`config.mk`:
```
export PLATFORM = asap7
export DESIGN_NAME = seg7_scan_driver_flat
export DESIGN_NICKNAME = d
export VERILOG_FILES = /design/src/rtl/seg7_scan_driver_if.sv /design/src/rtl/seg7_scan_driver.sv /design/src/flat_wrapper.sv
export SDC_FILE = /design/constraint.sdc
export NUM_CORES = 1
export LEC_CHECK = 0
export BUFFER_PORTS_ARGS = -buffer_cell BUFx2_ASAP7_75t_R
export CAP_MARGIN = 20
export CORE_ASPECT_RATIO = 0.8
export CORE_MARGIN = 2
export CORE_UTILIZATION = 40
export CORNER = BC
export CTS_CLUSTER_SIZE = 25
export DETAILED_ROUTE_END_ITERATION = 6
export SETUP_SLACK_MARGIN = 50.0
export SLEW_MARGIN = 20
export SYNTH_ARGS = -nofsm -noshare
export SYNTH_HDL_FRONTEND = slang
export SYNTH_SLANG_ARGS = --single-unit
```
`constraint.sdc`:
```
# times in ps, capacitances in fF
create_clock -name clk -period 300 [get_ports clk]
set_input_delay 15 -clock clk [delete_from_list [all_inputs] [get_ports clk]]
set_output_delay 15 -clock clk [all_outputs]
set_load 5 [all_outputs]
```
`src/rtl/seg7_scan_driver_if.sv`:
```
// Display-side bundle for seg7_scan_driver: symbol/dp/blink inputs from game logic, pin outputs to the board.
interface seg7_scan_driver_if #(
    parameter int unsigned NUM_DIGITS = 4
);
    logic [5*NUM_DIGITS-1:0] num;
    logic [NUM_DIGITS-1:0]   dp_in;
    logic                    load;
    logic [NUM_DIGITS-1:0]   blink_mask;
    logic [6:0]              seg;
    logic                    dp;
    logic [NUM_DIGITS-1:0]   an;
    logic                    frame_done;

    modport master (
        output num, dp_in, load, blink_mask,
        input  seg, dp, an, frame_done
    );

    modport slave (
        input  num, dp_in, load, blink_mask,
        output seg, dp, an, frame_done
    );
endinterface

```
`src/rtl/seg7_scan_driver.sv`:
```
// Time-multiplexed N-digit 7-segment driver with anti-ghost blanking, per-digit blink
// and double-buffered symbol loading that only takes effect at frame boundaries.
module seg7_scan_driver #(
    parameter int unsigned NUM_DIGITS    = 4,
    parameter int unsigned REFRESH_DIV   = 100000,
    parameter int unsigned BLANK_CYCLES  = 500,
    parameter int unsigned BLINK_FRAMES  = 50,
    parameter bit          INVERT_SEG    = 1'b0,
    parameter bit          AN_ACTIVE_LOW = 1'b1
) (
    input logic                clk,
    input logic                rst,
    seg7_scan_driver_if.slave  bus
);
    localparam int unsigned SLOT_W = $clog2(REFRESH_DIV);
    localparam int unsigned IDX_W  = (NUM_DIGITS > 1) ? $clog2(NUM_DIGITS) : 1;
    localparam int unsigned FRM_W  = (BLINK_FRAMES > 1) ? $clog2(BLINK_FRAMES) : 1;

    localparam logic [4:0]            SYM_BLANK = 5'd31;
    localparam logic [6:0]            SEG_OFF   = INVERT_SEG ? 7'h00 : 7'h7F;
    localparam logic                  DP_OFF    = ~INVERT_SEG;
    localparam logic [NUM_DIGITS-1:0] AN_OFF    = AN_ACTIVE_LOW ? {NUM_DIGITS{1'b1}} : {NUM_DIGITS{1'b0}};

    logic [SLOT_W-1:0]     slot_cnt;
    logic [IDX_W-1:0]      idx;
    logic [FRM_W-1:0]      frame_cnt;
    logic                  blink_phase;
    logic                  pending;
    logic                  wrapped;
    logic [4:0]            active [NUM_DIGITS];
    logic [4:0]            shadow [NUM_DIGITS];
    logic [NUM_DIGITS-1:0] act_dp;
    logic [NUM_DIGITS-1:0] sh_dp;

    logic [6:0]            seg_q;
    logic                  dp_q;
    logic [NUM_DIGITS-1:0] an_q;
    logic                  frame_done_q;

    logic                  slot_end_c;
    logic                  frame_end_c;
    logic [6:0]            seg_c;
    logic                  dp_c;
    logic [NUM_DIGITS-1:0] an_hot_c;
    logic [NUM_DIGITS-1:0] an_c;

    // Active-low segment pattern, bit6 = a .. bit0 = g
    function automatic logic [6:0] decode(input logic [4:0] code);
        case (code)
            5'd0:    decode = 7'b0000001;
            5'd1:    decode = 7'b1001111;
            5'd2:    decode = 7'b0010010;
            5'd3:    decode = 7'b0000110;
            5'd4:    decode = 7'b1001100;
            5'd5:    decode = 7'b0100100;
            5'd6:    decode = 7'b0100000;
            5'd7:    decode = 7'b0001111;
            5'd8:    decode = 7'b0000000;
            5'd9:    decode = 7'b0000100;
            5'd10:   decode = 7'b1000111;
            5'd12:   decode = 7'b1111000;
            5'd13:   decode = 7'b0001000;
            5'd15:   decode = 7'b1111001;
            5'd16:   decode = 7'b1001000;
            5'd17:   decode = 7'b0110000;
            5'd18:   decode = 7'b0110001;
            5'd20:   decode = 7'b0100100;
            5'd21:   decode = 7'b0011000;
            5'd22:   decode = 7'b1110111;
            5'd23:   decode = 7'b0110111;
            default: decode = 7'b1111111;
        endcase
    endfunction

    assign slot_end_c  = (slot_cnt == SLOT_W'(REFRESH_DIV - 1));
    assign frame_end_c = slot_end_c && (idx == IDX_W'(NUM_DIGITS - 1));

    // Next pin values for the current slot; anode held off during blanking and blink-off phase
    always_comb begin
        seg_c    = decode(active[idx]) ^ {7{INVERT_SEG}};
        dp_c     = ~act_dp[idx] ^ INVERT_SEG;
        an_hot_c = '0;
        if ((slot_cnt >= SLOT_W'(BLANK_CYCLES)) && !(blink_phase && bus.blink_mask[idx]))
            an_hot_c[idx] = 1'b1;
        an_c = AN_ACTIVE_LOW ? ~an_hot_c : an_hot_c;
    end

    always_ff @(posedge clk) begin
        if (rst) begin
            slot_cnt     <= '0;
            idx          <= '0;
            frame_cnt    <= '0;
            blink_phase  <= 1'b0;
            pending      <= 1'b0;
            wrapped      <= 1'b0;
            act_dp       <= '0;
            sh_dp        <= '0;
            seg_q        <= SEG_OFF;
            dp_q         <= DP_OFF;
            an_q         <= AN_OFF;
            frame_done_q <= 1'b0;
            for (int i = 0; i < NUM_DIGITS; i++) begin
                active[i] <= SYM_BLANK;
                shadow[i] <= SYM_BLANK;
            end
        end else begin
            slot_cnt <= slot_end_c ? '0 : slot_cnt + SLOT_W'(1);
            if (slot_end_c)
                idx <= frame_end_c ? '0 : idx + IDX_W'(1);

            if (frame_end_c) begin
                if (frame_cnt == FRM_W'(BLINK_FRAMES - 1)) begin
                    frame_cnt   <= '0;
                    blink_phase <= ~blink_phase;
                end else begin
                    frame_cnt <= frame_cnt + FRM_W'(1);
                end
            end

            if (bus.load) begin
                for (int i = 0; i < NUM_DIGITS; i++)
                    shadow[i] <= bus.num[5*i +: 5];
                sh_dp <= bus.dp_in;
            end

            // Active only changes on the frame boundary; a coincident load bypasses the shadow
            if (frame_end_c && bus.load) begin
                for (int i = 0; i < NUM_DIGITS; i++)
                    active[i] <= bus.num[5*i +: 5];
                act_dp  <= bus.dp_in;
                pending <= 1'b0;
            end else if (frame_end_c && pending) begin
                active  <= shadow;
                act_dp  <= sh_dp;
                pending <= 1'b0;
            end else if (bus.load) begin
                pending <= 1'b1;
            end

            wrapped      <= frame_end_c;
            frame_done_q <= wrapped;
            seg_q        <= seg_c;
            dp_q         <= dp_c;
            an_q         <= an_c;
        end
    end

    assign bus.seg        = seg_q;
    assign bus.dp         = dp_q;
    assign bus.an         = an_q;
    assign bus.frame_done = frame_done_q;

endmodule
```
`src/flat_wrapper.sv`:
```
// flat-port wrapper written by rule: the top's interface ports become plain ports
module seg7_scan_driver_flat 
#(
    parameter int unsigned NUM_DIGITS    = 4,
    parameter int unsigned REFRESH_DIV   = 100000,
    parameter int unsigned BLANK_CYCLES  = 500,
    parameter int unsigned BLINK_FRAMES  = 50,
    parameter bit          INVERT_SEG    = 1'b0,
    parameter bit          AN_ACTIVE_LOW = 1'b1
)
  (clk, rst, bus_num, bus_dp_in, bus_load, bus_blink_mask, bus_seg, bus_dp, bus_an, bus_frame_done);
  seg7_scan_driver_if #(.NUM_DIGITS(NUM_DIGITS)) bus_i ();
  input logic clk;
  input logic rst;
  input wire logic [$bits(bus_i.num)-1:0] bus_num;
  input wire logic [$bits(bus_i.dp_in)-1:0] bus_dp_in;
  input wire logic [$bits(bus_i.load)-1:0] bus_load;
  input wire logic [$bits(bus_i.blink_mask)-1:0] bus_blink_mask;
  output wire logic [$bits(bus_i.seg)-1:0] bus_seg;
  output wire logic [$bits(bus_i.dp)-1:0] bus_dp;
  output wire logic [$bits(bus_i.an)-1:0] bus_an;
  output wire logic [$bits(bus_i.frame_done)-1:0] bus_frame_done;
  assign bus_i.num = bus_num;
  assign bus_i.dp_in = bus_dp_in;
  assign bus_i.load = bus_load;
  assign bus_i.blink_mask = bus_blink_mask;
  assign bus_seg = bus_i.seg;
  assign bus_dp = bus_i.dp;
  assign bus_an = bus_i.an;
  assign bus_frame_done = bus_i.frame_done;
  seg7_scan_driver #(.NUM_DIGITS(NUM_DIGITS), .REFRESH_DIV(REFRESH_DIV), .BLANK_CYCLES(BLANK_CYCLES), .BLINK_FRAMES(BLINK_FRAMES), .INVERT_SEG(INVERT_SEG), .AN_ACTIVE_LOW(AN_ACTIVE_LOW)) u_core (.clk(clk), .rst(rst), .bus(bus_i));
endmodule
```
==> tab_implementation.tex, run 1 <==
\begin{tabular}{lr}
\hline
Metric & Value \\
\hline
\multicolumn{2}{l}{\textbf{Route}} \\
Total number of vias & 4068 \\
Routed length per placed instance & 1.71 um \\
Number of optimization iterations in the first detailed-route pass & 4 \\
Number of remaining DRC errors & 0 \\
DRT antenna net count & 0 \\
Number of DRC violations after detailed-routing iteration 0 & 90 \\
Routed vias/inst & 6.43 \\
Total length of routed wires & 1080 um \\
\multicolumn{2}{l}{\textbf{Final layout}} \\
Footprint of the multi-input gates & 30.9 sq um \\
Share of final-layout standard cells stronger than drive strength 1 & 39.8\% \\
Net count reported at finish & 579 \\
Area added between synthesis and finish & 15.4\% \\
Most used cells in the layout excluding fill and tap cells & 88 x DFFHQNx1, 72 x BUFx2, 54 x INVx1, 49 x NAND2x1, 39 x OR3x1 \\
Number of inserted filler cells in the final layout & 782 \\
Register area & 26.0 sq um \\
Final non-filler cell total & 633 \\
Antenna diode instance count & 0 \\
Most common library cell in the layout ignoring fill and taps & DFFHQNx1 \\
\multicolumn{2}{l}{\textbf{Setup path}} \\
Crit Path Max Fanout & 21 \\
CP delay by family, top & simple AND/OR/NAND/NOR gates \\
Library cell appearing most often on the critical path & OR5x1 \\
Worst path arrival time & 282 ps \\
Element type at the critical path end & register \\
Count of buffering cells on the critical path with inverters included & 1 \\
Slowest cell delay on critical path & 53 ps \\
Critical Path Slowest Stage Cell & DFFHQNx1 \\
Critical-path cell list & OR5x1 > OR5x1 > AOI21x1 > BUFx6f > OR3x1 > OA21x2 \\
Required time worst endpoint & 341 ps \\
Sort of element at the start of the critical path & register \\
Path type of the worst setup path & register to register \\
\multicolumn{2}{l}{\textbf{Yosys}} \\
Cells after Synth & 484 \\
Top flip-flop cell by instance count after synthesis & DFFHQNx1 \\
Post-synthesis register bit count & 89 \\
Seq/Total Area, Yosys & 42.3\% \\
Proportion of synthesized flip-flops having asynchronous set or reset & 0\% \\
Mean instance size in the synthesized netlist & 0.127 sq um \\
Synthesis Warnings & 1 \\
Synthesized netlist net count & 515 \\
Synthesized area & 61.4 sq um \\
Synth cell types & 29 \\
\multicolumn{2}{l}{\textbf{Place}} \\
Detailed placer's ending HPWL & 783 um \\
Number of cells after detailed placement & 585 \\
Worst-case setup slack after placement & 44.8 ps \\
Number of port buffers & 43 \\
RD Place Congestion & 0.516 \\
\multicolumn{2}{l}{\textbf{STA}} \\
Max-slew violation count & 0 \\
Finish-stage setup viols & 0 \\
Worst-margin pin slew & 115 ps \\
Maximum clock rate & 4.15 GHz \\
Final setup slack of the worst path & 59.0 ps \\
Setup repair after global routing missed its margin & false \\
Fin Clk Skew & 3.17 ps \\
Sum of negative setup slack & 0 ps \\
Time the worst path needs with I/O delays and setup & 241 ps \\
Final number of hold-violating endpoints & 0 \\
Max\_slew headroom & 64.0\% \\
Final Cycle Share & 80.3\% \\
\multicolumn{2}{l}{\textbf{Worst hold path}} \\
Worst min-delay path category & primary input to register \\
\multicolumn{2}{l}{\textbf{Job}} \\
Number of max-capacitance violations reported & 0 \\
\multicolumn{2}{l}{\textbf{Clock tree}} \\
Clock buffer count from CTS & 9 \\
Skew-Pair Late Insertion Delay & 49 ps \\
Buffer type at the clock tree root & BUFx4 \\
CTS tree & built \\
Number of H-tree branching levels & 3 \\
Clock sink total & 89 \\
Maximum root-to-sink buffer count & 2 \\
Clock-pin slew on the worst setup and hold paths & 21 ps \\
\multicolumn{2}{l}{\textbf{Pwr}} \\
Power Density & 13200 nW/um\^{}2 \\
Maximum VDD drop & 5.33 mV \\
Final Total Pwr & 936 uW \\
Static power due to leakage & 47.3 nW \\
\multicolumn{2}{l}{\textbf{Global route}} \\
Gr ovfl total & 0 \\
Maximum number of pins on one net before global-route repair & 31 \\
All-Layer GR Usage & 4.90\% \\
Vias in the first global route & 3820 \\
Wire length of the first global-routing pass & 1770 um \\
\multicolumn{2}{l}{\textbf{Die}} \\
Row Count & 40 \\
Boundary Pins & 44 \\
Starting utilization of the core area & 41.3\% \\
Std-Cell Core Area & 149 sq um \\
Full die area & 269 sq um \\
Die Span Y & 15.1 um \\
Die X & 17.9 um \\
\multicolumn{2}{l}{\textbf{Status}} \\
Status & complete, no violations \\
\hline
\end{tabular}
[area by class of cell]
cell class / count / area share (%)
Timing Repair Buffer: 81 / 8.68
Clock inverter: 1 / 0.453
Multi-Input combinational cell: 313 / 43.6
Tap cell: 80 / 3.29
Clock buffer: 15 / 3.97
Sequential cell: 89 / 36.7
Inverter: 54 / 3.33
[worst paths after layout]
path	from	end	slack, ps	cells after the start
setup / recovery	u_core.slot_cnt[0]$_SDFF_PP0_	u_core.active[4]$_SDFFE_PP1P_	59	6
hold / removal	bus_dp_in[1]	u_core.sh_dp[1]$_SDFFE_PP0P_	4	4
setup reg to reg	u_core.slot_cnt[0]$_SDFF_PP0_	u_core.active[4]$_SDFFE_PP1P_	59	6
hold reg to reg	u_core.wrapped$_SDFF_PP0_	u_core.bus.frame_done$_SDFF_PP0_	33	1
[report_power, final]
part           internal (mW)  leakage [nW]  switching [mW]
Combinational         0.0306          31.9          0.0253
Sequential             0.452          12.7         0.00556
Clock                  0.260          2.69           0.162
Total                  0.743          47.3           0.193
[registers in the layout, summed over array words and instances (netlist names), 2 cells and up]
signal            flops
u_core.sh_dp          4
u_core.active        20
u_core.act_dp         4
u_core.bus.seg        7
u_core.frame_cnt      6
u_core.idx            2
u_core.slot_cnt      17
u_core.shadow        20
u_core.bus.an         4
[tightest hold or removal path: stages]
cell,delay [ps]
BUFx2,10
BUFx2,12
OR2x2,16
AND3x1,12
[logic make-up (layout without fill, tap and decap cells)]
family / Yosys count / in the layout / synth area share (%)
simple gates: 195 / 195 / 28.7
buf+inv: 82 / 151 / 7.41
flops: 89 / 89 / 42.3
compound gates: 106 / 106 / 18.5
xor+xnor: 12 / 12 / 3.13
[synth_stat cells, drive strengths merged, types with 15 or more instances]
cell type	n	area, sq um
AND2	19	1.66
OR2	34	3.06
OA21	30	3.06
NAND2	49	4.29
OR3	39	3.41
DFFHQN	89	26.0
AND3	19	1.68
OA211	21	2.45
AO21	36	3.15
INV	54	2.36
BUF	28	2.19
NOR2	15	1.31
[per-stage QoR]
step | hold slack, ps | util [%] | area [sq um]
floorplan | 25.7 | - | 61.4
global placement | 33.2 | 43.9 | 65.3
detailed placement | 33.4 | 43.9 | 65.3
CTS | 1.33 | 47.5 | 70.6
finish | 3.82 | 47.6 | 70.8
global route | 2.07 | 47.6 | 70.8
[routing by layer]
metal | global-route usage (%) | wire (um)
M2 | 11.5 | 489
M3 | 8.78 | 467
M4 | 2.32 | 83
M5 | 1.44 | 40
M6 | 0 | 0
M7 | 0 | 0
[repair_timing]
action                                  4_1_cts  5_1_grt
resized for setup                             1        0
endpoints found under the setup margin        2       20
hold buffers                                 29        0
setup buffers                                 0        3
endpoints found under the hold margin        28        0
Note: power is estimated with default switching activity, not from simulation.
==> inputs of run 2 (changes only) <==
Clock period 300 ps to 210 ps, I/O delays scaled along.
==> tab_implementation.tex, run 2 (synthesis results as in run 1) <==
\begin{tabular}{lr}
\hline
Metric & Value \\
\hline
\multicolumn{2}{l}{\textbf{STA}} \\
Finish-stage setup viols & 18 (+18) \\
Setup repair after global routing missed its margin & true \\
Max\_slew headroom & 70.7\% (+6.7 points) \\
Maximum clock rate & 4.69 GHz (+13\%) \\
Worst hold margin & 2.20 ps (-1.61 ps) \\
Worst-margin pin slew & 93.8 ps (-21.3 ps) \\
Final number of hold-violating endpoints & 0 (unchanged) \\
Max-slew violation count & 0 (unchanged) \\
Final Cycle Share & 102\% (+21 points) \\
Fin Clk Skew & 3.85 ps (+0.679 ps) \\
Time the worst path needs with I/O delays and setup & 213 ps (-27.8 ps) \\
Final setup slack of the worst path & -3.26 ps (-62.2 ps) \\
\multicolumn{2}{l}{\textbf{Clock tree}} \\
Maximum root-to-sink buffer count & 2 (unchanged) \\
Number of H-tree branching levels & 3 (unchanged) \\
Skew-Pair Late Insertion Delay & 50 ps (about the same) \\
Clock-pin slew on the worst setup and hold paths & 22 ps (about the same) \\
Clock buffer count from CTS & 9 (unchanged) \\
Buffer type at the clock tree root & BUFx4 \\
CTS tree & built \\
Clock sink total & 89 (unchanged) \\
\multicolumn{2}{l}{\textbf{Pwr}} \\
Power Density & 14300 nW/um\^{}2 (+8.0\%) \\
Static power due to leakage & 63.2 nW (+33\%) \\
Final Total Pwr & 1.16 mW (+24\%) \\
Maximum VDD drop & 5.38 mV (+1.0\%) \\
\multicolumn{2}{l}{\textbf{Global route}} \\
Maximum number of pins on one net before global-route repair & 41 (+32\%) \\
All-Layer GR Usage & 5.62\% (+0.72 points) \\
Wire length of the first global-routing pass & 2010 um (+14\%) \\
Gr ovfl total & 0 (unchanged) \\
Vias in the first global route & 4224 (+11\%) \\
\multicolumn{2}{l}{\textbf{Route}} \\
Number of optimization iterations in the first detailed-route pass & 4 (unchanged) \\
Routed length per placed instance & 1.75 um (+2.3\%) \\
Total number of vias & 4709 (+16\%) \\
DRT antenna net count & 0 (unchanged) \\
Number of DRC violations after detailed-routing iteration 0 & 173 (+92\%) \\
Number of remaining DRC errors & 0 (unchanged) \\
Routed vias/inst & 6.42 (about the same) \\
Total length of routed wires & 1280 um (+19\%) \\
\multicolumn{2}{l}{\textbf{Die}} \\
Row Count & 40 (unchanged) \\
Full die area & 269 sq um (unchanged) \\
Starting utilization of the core area & 41.3\% (unchanged) \\
Boundary Pins & 44 (unchanged) \\
Std-Cell Core Area & 149 sq um (unchanged) \\
Die X & 17.9 um (unchanged) \\
Die Span Y & 15.1 um (unchanged) \\
\multicolumn{2}{l}{\textbf{Setup path}} \\
Sort of element at the start of the critical path & register \\
Path type of the worst setup path & register to register \\
Required time worst endpoint & 251 ps (-90 ps) \\
Element type at the critical path end & register \\
Worst path arrival time & 254 ps (-28 ps) \\
Crit Path Max Fanout & 21 (unchanged) \\
\multicolumn{2}{l}{\textbf{Final layout}} \\
Share of final-layout standard cells stronger than drive strength 1 & 51.8\% (+12 points) \\
Net count reported at finish & 679 (+17\%) \\
Area added between synthesis and finish & 32.6\% \\
Antenna diode instance count & 0 (unchanged) \\
End-of-flow core utilization & 54.7\% (+7.1 points) \\
Largest registers & u\_core.active x20, u\_core.shadow x20, u\_core.slot\_cnt x17 \\
Most used cells in the layout excluding fill and tap cells & 93 x BUFx2, 87 x DFFHQNx1, 62 x BUFx3, 51 x INVx1, 46 x NAND2x1 \\
Most common library cell in the layout ignoring fill and taps & BUFx2 \\
Final non-filler cell total & 733 (+16\%) \\
\multicolumn{2}{l}{\textbf{Place}} \\
Number of cells after detailed placement & 630 (+7.7\%) \\
Detailed placer's ending HPWL & 861 um (+10\%) \\
RD Place Congestion & 0.568 (+10\%) \\
Number of port buffers & 43 (unchanged) \\
Worst-case setup slack after placement & -5.82 ps (-50.6 ps) \\
\multicolumn{2}{l}{\textbf{Status}} \\
Violated checks & negative setup slack \\
Status & complete, but fails checks \\
\multicolumn{2}{l}{\textbf{Worst hold path}} \\
Worst min-delay path category & primary input to register \\
\multicolumn{2}{l}{\textbf{Job}} \\
Number of max-capacitance violations reported & 0 (unchanged) \\
\hline
\end{tabular}
## run 2: stage by stage
stage | instance area, sq um | setup TNS [ps]
floorplan | 62.5 | -277
global placement | 70.2 | -21.1
detailed placement | 70.2 | -94.3
CTS | 79.6 | -26.3
global route | 81.4 | -118
finish | 81.4 | -21.3
## run 2: final timing paths
check	to	slack, ps	cells past startpoint	startpoint
worst max-delay path	u_core.active[19]$_SDFFE_PP1P_	-3	6	u_core.idx[0]$_SDFFE_PP0P_
worst min-delay path	u_core.shadow[7]$_SDFFE_PP1P_	2	4	bus_num[12]
worst max register to register	u_core.active[19]$_SDFFE_PP1P_	-3	6	u_core.idx[0]$_SDFFE_PP0P_
worst min register to register	u_core.bus.frame_done$_SDFF_PP0_	34	1	u_core.wrapped$_SDFF_PP0_
## run 2: cell type report
class | instances | area (sq um)
clock buffer | 10 | 1.15
clock inverter | 6 | 0.991
fill | 759 | 67.3
inverter | 54 | 2.46
multi-input combinational | 315 | 32.6
sequential | 89 | 26.0
tap | 80 | 2.33
timing repair buffer | 179 | 15.9
## run 2: layer usage
layer	share of wire, %	track usage (%)	vias up	wire length, um
M6	0	0	0	0
M4	6.4	1.77	32	82
M7	0	0	-	0
M2	46	13.7	2515	595
M5	3.8	1.96	0	48
M1	-	-	1953	-
M3	43	10.1	209	554
## run 2: what timing repair did
| action | CTS | global route |
|---|---|---|
| resized for setup | 32 | 16 |
| setup buffers | 19 | 11 |
| gates cloned | 5 | 2 |
| setup endpoints to repair | 60 | 61 |
| hold endpoints to repair | 33 | 2 |
| pin swaps | 40 | 42 |
| hold buffers | 48 | 2 |
## run 2: where the power goes
group / internal [mW] / total (mW) / switching [mW] / leakage, nW
clock network: 0.157 / 0.406 / 0.249 / 1.36
logic: 0.0597 / 0.104 / 0.0440 / 49.0
registers: 0.646 / 0.652 / 0.00592 / 12.8
total: 0.863 / 1.16 / 0.299 / 63.2
## run 2: critical path: stages, from the launching register on
cell	delay, ps
DFFHQNx2	55
OR2x2	27
OR5x1	44
AOI21x1	19
BUFx6f	21
OR3x1	16
OA21x2	15
==> inputs of run 3 (changes only) <==
Settings changed: CELL_PAD_IN_SITES_DETAIL_PLACEMENT set to 0, CELL_PAD_IN_SITES_GLOBAL_PLACEMENT set to 1, PLACE_DENSITY_LB_ADDON set to 0.1.
Clock period 210 ps to 230 ps, I/O delays scaled along.
==> tab_implementation.tex, run 3 (synthesis results as in run 1) <==
\begin{tabular}{lr}
\hline
Metric & Value \\
\hline
\multicolumn{2}{l}{\textbf{Pwr}} \\
Internal power contribution & 840 uW (-2.7\%) \\
Fraction of power spent switching nets & 24.5\% (-1.2 points) \\
Seq pwr share & 53.5\% (-2.6 points) \\
Power Density & 14200 nW/um\^{}2 (-0.81\%) \\
Static power due to leakage & 59.3 nW (-6.1\%) \\
Clock Power Share & 38.4\% (+3.4 points) \\
Final Total Pwr & 1.11 mW (-4.2\%) \\
Proportion of power drawn by combinational gates & 8.1\% (-0.8 points) \\
Net Switching & 273 uW (-8.7\%) \\
Maximum VDD drop & 4.24 mV (-21\%) \\
\multicolumn{2}{l}{\textbf{Worst hold path}} \\
Hold\_sp & bus\_num[5] \\
Worst min-delay path category & primary input to register \\
Hold worst-path end & u\_core.shadow[10]\$\_SDFFE\_PP1P\_ \\
Cell depth of the worst hold path & 4 (unchanged) \\
\multicolumn{2}{l}{\textbf{Setup path}} \\
Required time worst endpoint & 272 ps (+21 ps) \\
Worst path arrival time & 255 ps (about the same) \\
Count of buffering cells on the critical path with inverters included & 2 (+1) \\
CP delay by family, top & simple AND/OR/NAND/NOR gates \\
Element type at the critical path end & register \\
Critical-path cell list & AND4x2 > INVx2 > OR5x1 > AOI21x1 > BUFx6f > OA211x2 > OA21x2 \\
Path type of the worst setup path & register to register \\
Sort of element at the start of the critical path & register \\
Worst setup slack for register-to-register paths & 17 ps (+20 ps) \\
Critical Path Slowest Stage Cell & OR5x1 \\
Crit Path Max Fanout & 7 (-67\%) \\
Number of cell instances on the worst register-to-register path & 7 (+1) \\
Slowest cell delay on critical path & 43 ps (-13 ps) \\
Worst reg2reg endpoint & u\_core.act\_dp[2]\$\_SDFFE\_PP0P\_ \\
RR Startpoint & u\_core.slot\_cnt[11]\$\_SDFF\_PP0\_ \\
\multicolumn{2}{l}{\textbf{Clock tree}} \\
Buffer type at the clock tree root & BUFx4 \\
Maximum root-to-sink buffer count & 2 (unchanged) \\
Clock sink total & 89 (unchanged) \\
Clock buffer count from CTS & 9 (unchanged) \\
Skew-Pair Late Insertion Delay & 50 ps (about the same) \\
CTS tree & built \\
Clock-pin slew on the worst setup and hold paths & 22 ps (about the same) \\
Number of H-tree branching levels & 3 (unchanged) \\
\multicolumn{2}{l}{\textbf{STA}} \\
Time the worst path needs with I/O delays and setup & 213 ps (+0.223 ps) \\
Max\_slew headroom & 70.6\% (about the same) \\
Worst-margin pin slew & 94.0 ps (+0.168 ps) \\
Sum of negative setup slack & 0 ps (+21.3 ps) \\
Maximum clock rate & 4.68 GHz (-0.10\%) \\
Final number of hold-violating endpoints & 0 (unchanged) \\
Max-slew violation count & 0 (unchanged) \\
Final Cycle Share & 92.8\% (-8.7 points) \\
Finish-stage setup viols & 0 (-18) \\
Fin Clk Skew & 3.16 ps (-0.691 ps) \\
Setup repair after global routing missed its margin & true \\
\multicolumn{2}{l}{\textbf{Place}} \\
Post-place instance area & 68.0 sq um (-3.1\%) \\
RD Place Congestion & 0.545 (-4.1\%) \\
Number of port buffers & 43 (unchanged) \\
Detailed placer's ending HPWL & 843 um (-2.1\%) \\
\multicolumn{2}{l}{\textbf{Global route}} \\
Wire length of the first global-routing pass & 2010 um (-0.25\%) \\
Gr ovfl total & 0 (unchanged) \\
All-Layer GR Usage & 5.66\% (+0.038 points) \\
Maximum number of pins on one net before global-route repair & 40 (-2.4\%) \\
Vias in the first global route & 4204 (-0.47\%) \\
\multicolumn{2}{l}{\textbf{Final layout}} \\
Most common library cell in the layout ignoring fill and taps & BUFx2 \\
Share of final-layout standard cells stronger than drive strength 1 & 49.8\% (-2.0 points) \\
Finished Cell Area & 78.6 sq um (-3.5\%) \\
Largest registers & u\_core.active x20, u\_core.shadow x20, u\_core.slot\_cnt x17 \\
Net count reported at finish & 653 (-3.8\%) \\
Area added between synthesis and finish & 28.0\% \\
Most used cells in the layout excluding fill and tap cells & 90 x BUFx2, 88 x DFFHQNx1, 51 x BUFx3, 50 x INVx1, 46 x NAND2x1 \\
Antenna diode instance count & 0 (unchanged) \\
\multicolumn{2}{l}{\textbf{Route}} \\
Total length of routed wires & 1260 um (-1.6\%) \\
Total number of vias & 4550 (-3.4\%) \\
Routed length per placed instance & 1.78 um (+2.1\%) \\
Number of optimization iterations in the first detailed-route pass & 4 (unchanged) \\
DRT antenna net count & 0 (unchanged) \\
Number of remaining DRC errors & 0 (unchanged) \\
Routed vias/inst & 6.44 (+0.18\%) \\
Number of DRC violations after detailed-routing iteration 0 & 109 (-37\%) \\
\multicolumn{2}{l}{\textbf{Job}} \\
Number of max-capacitance violations reported & 0 (unchanged) \\
\multicolumn{2}{l}{\textbf{Die}} \\
Die Span Y & 15.1 um (unchanged) \\
Full die area & 269 sq um (unchanged) \\
Std-Cell Core Area & 149 sq um (unchanged) \\
Row Count & 40 (unchanged) \\
Boundary Pins & 44 (unchanged) \\
Die X & 17.9 um (unchanged) \\
Starting utilization of the core area & 41.3\% (unchanged) \\
\multicolumn{2}{l}{\textbf{Status}} \\
Status & complete, no violations \\
\hline
\end{tabular}
==> run 3: worst max path at each step <==
stage | startpoint | end | slack (ps) | depth (start not counted)
5_1_grt | u_core.slot_cnt[12]$_SDFF_PP0_ | u_core.act_dp[0]$_SDFFE_PP0P_ | 10 | 7
3_3_place_gp | u_core.slot_cnt[4]$_SDFF_PP0_ | u_core.act_dp[0]$_SDFFE_PP0P_ | 7 | 6
3_5_place_dp | u_core.slot_cnt[4]$_SDFF_PP0_ | u_core.act_dp[0]$_SDFFE_PP0P_ | 4 | 6
2_1_floorplan | u_core.slot_cnt[3]$_SDFF_PP0_ | u_core.active[2]$_SDFFE_PP1P_ | 4 | 6
6_report | u_core.slot_cnt[11]$_SDFF_PP0_ | u_core.act_dp[2]$_SDFFE_PP0P_ | 17 | 7
4_1_cts | u_core.slot_cnt[8]$_SDFF_PP0_ | u_core.act_dp[0]$_SDFFE_PP0P_ | 13 | 7
==> run 3: power by group through the flow <==
stage	Clock, mW	Combinational [mW]	Sequential, mW
4_1_cts	0.435	0.0897	0.595
3_3_place_gp	0	0.0669	0.619
3_5_place_dp	0	0.0673	0.619
2_1_floorplan	0	0.0485	0.620
6_report	0.427	0.0900	0.595
5_1_grt	0.450	0.0942	0.596
==> run 3: worst register-to-register path: stages, from the launching register on <==
cell and delay (ps):
DFFHQNx1 42, AND4x2 34, INVx2 8, OR5x1 43, AOI21x1 25, BUFx6f 20, OA211x2 20, OA21x2 15
==> run 3: routing by layer <==
layer	global-route usage, %	wire length, um
M4	2.42	89
M7	0	0
M5	1.39	33
M3	9.87	542
M2	14.1	595
M6	0	0
==> run 3: through the flow <==
step	instances	utilization (%)	hold slack [ps]	worst slack, ps
2_1_floorplan	484	-	22.2	4.23
3_5_place_dp	609	45.7	34.0	4.23
5_1_grt	707	52.8	0.00301	10.2
3_3_place_gp	609	45.7	33.4	7.35
6_report	707	52.8	1.70	16.5
4_1_cts	697	52.1	0.0297	13.4
==> run 3: final cells by class <==
| cell class | count | area (sq um) |
|---|---|---|
| fillers | 801 | 70.1 |
| multi-input cells | 314 | 32.5 |
| flip-flops and latches | 89 | 26.0 |
| repair buffers | 154 | 13.0 |
| inverters | 54 | 2.42 |
| well taps | 80 | 2.33 |
| clock buffers | 11 | 1.59 |
| clock inverters | 5 | 0.729 |
==> run 3: what timing repair did <==
item                       in CTS  in global routing
setup buffers                  23                  9
resized for setup              31                  6
hold endpoints to repair       31                  1
pin swaps                      33                 24
hold buffers                   46                  1
gates cloned                    3                  0
setup endpoints to repair      57                 59
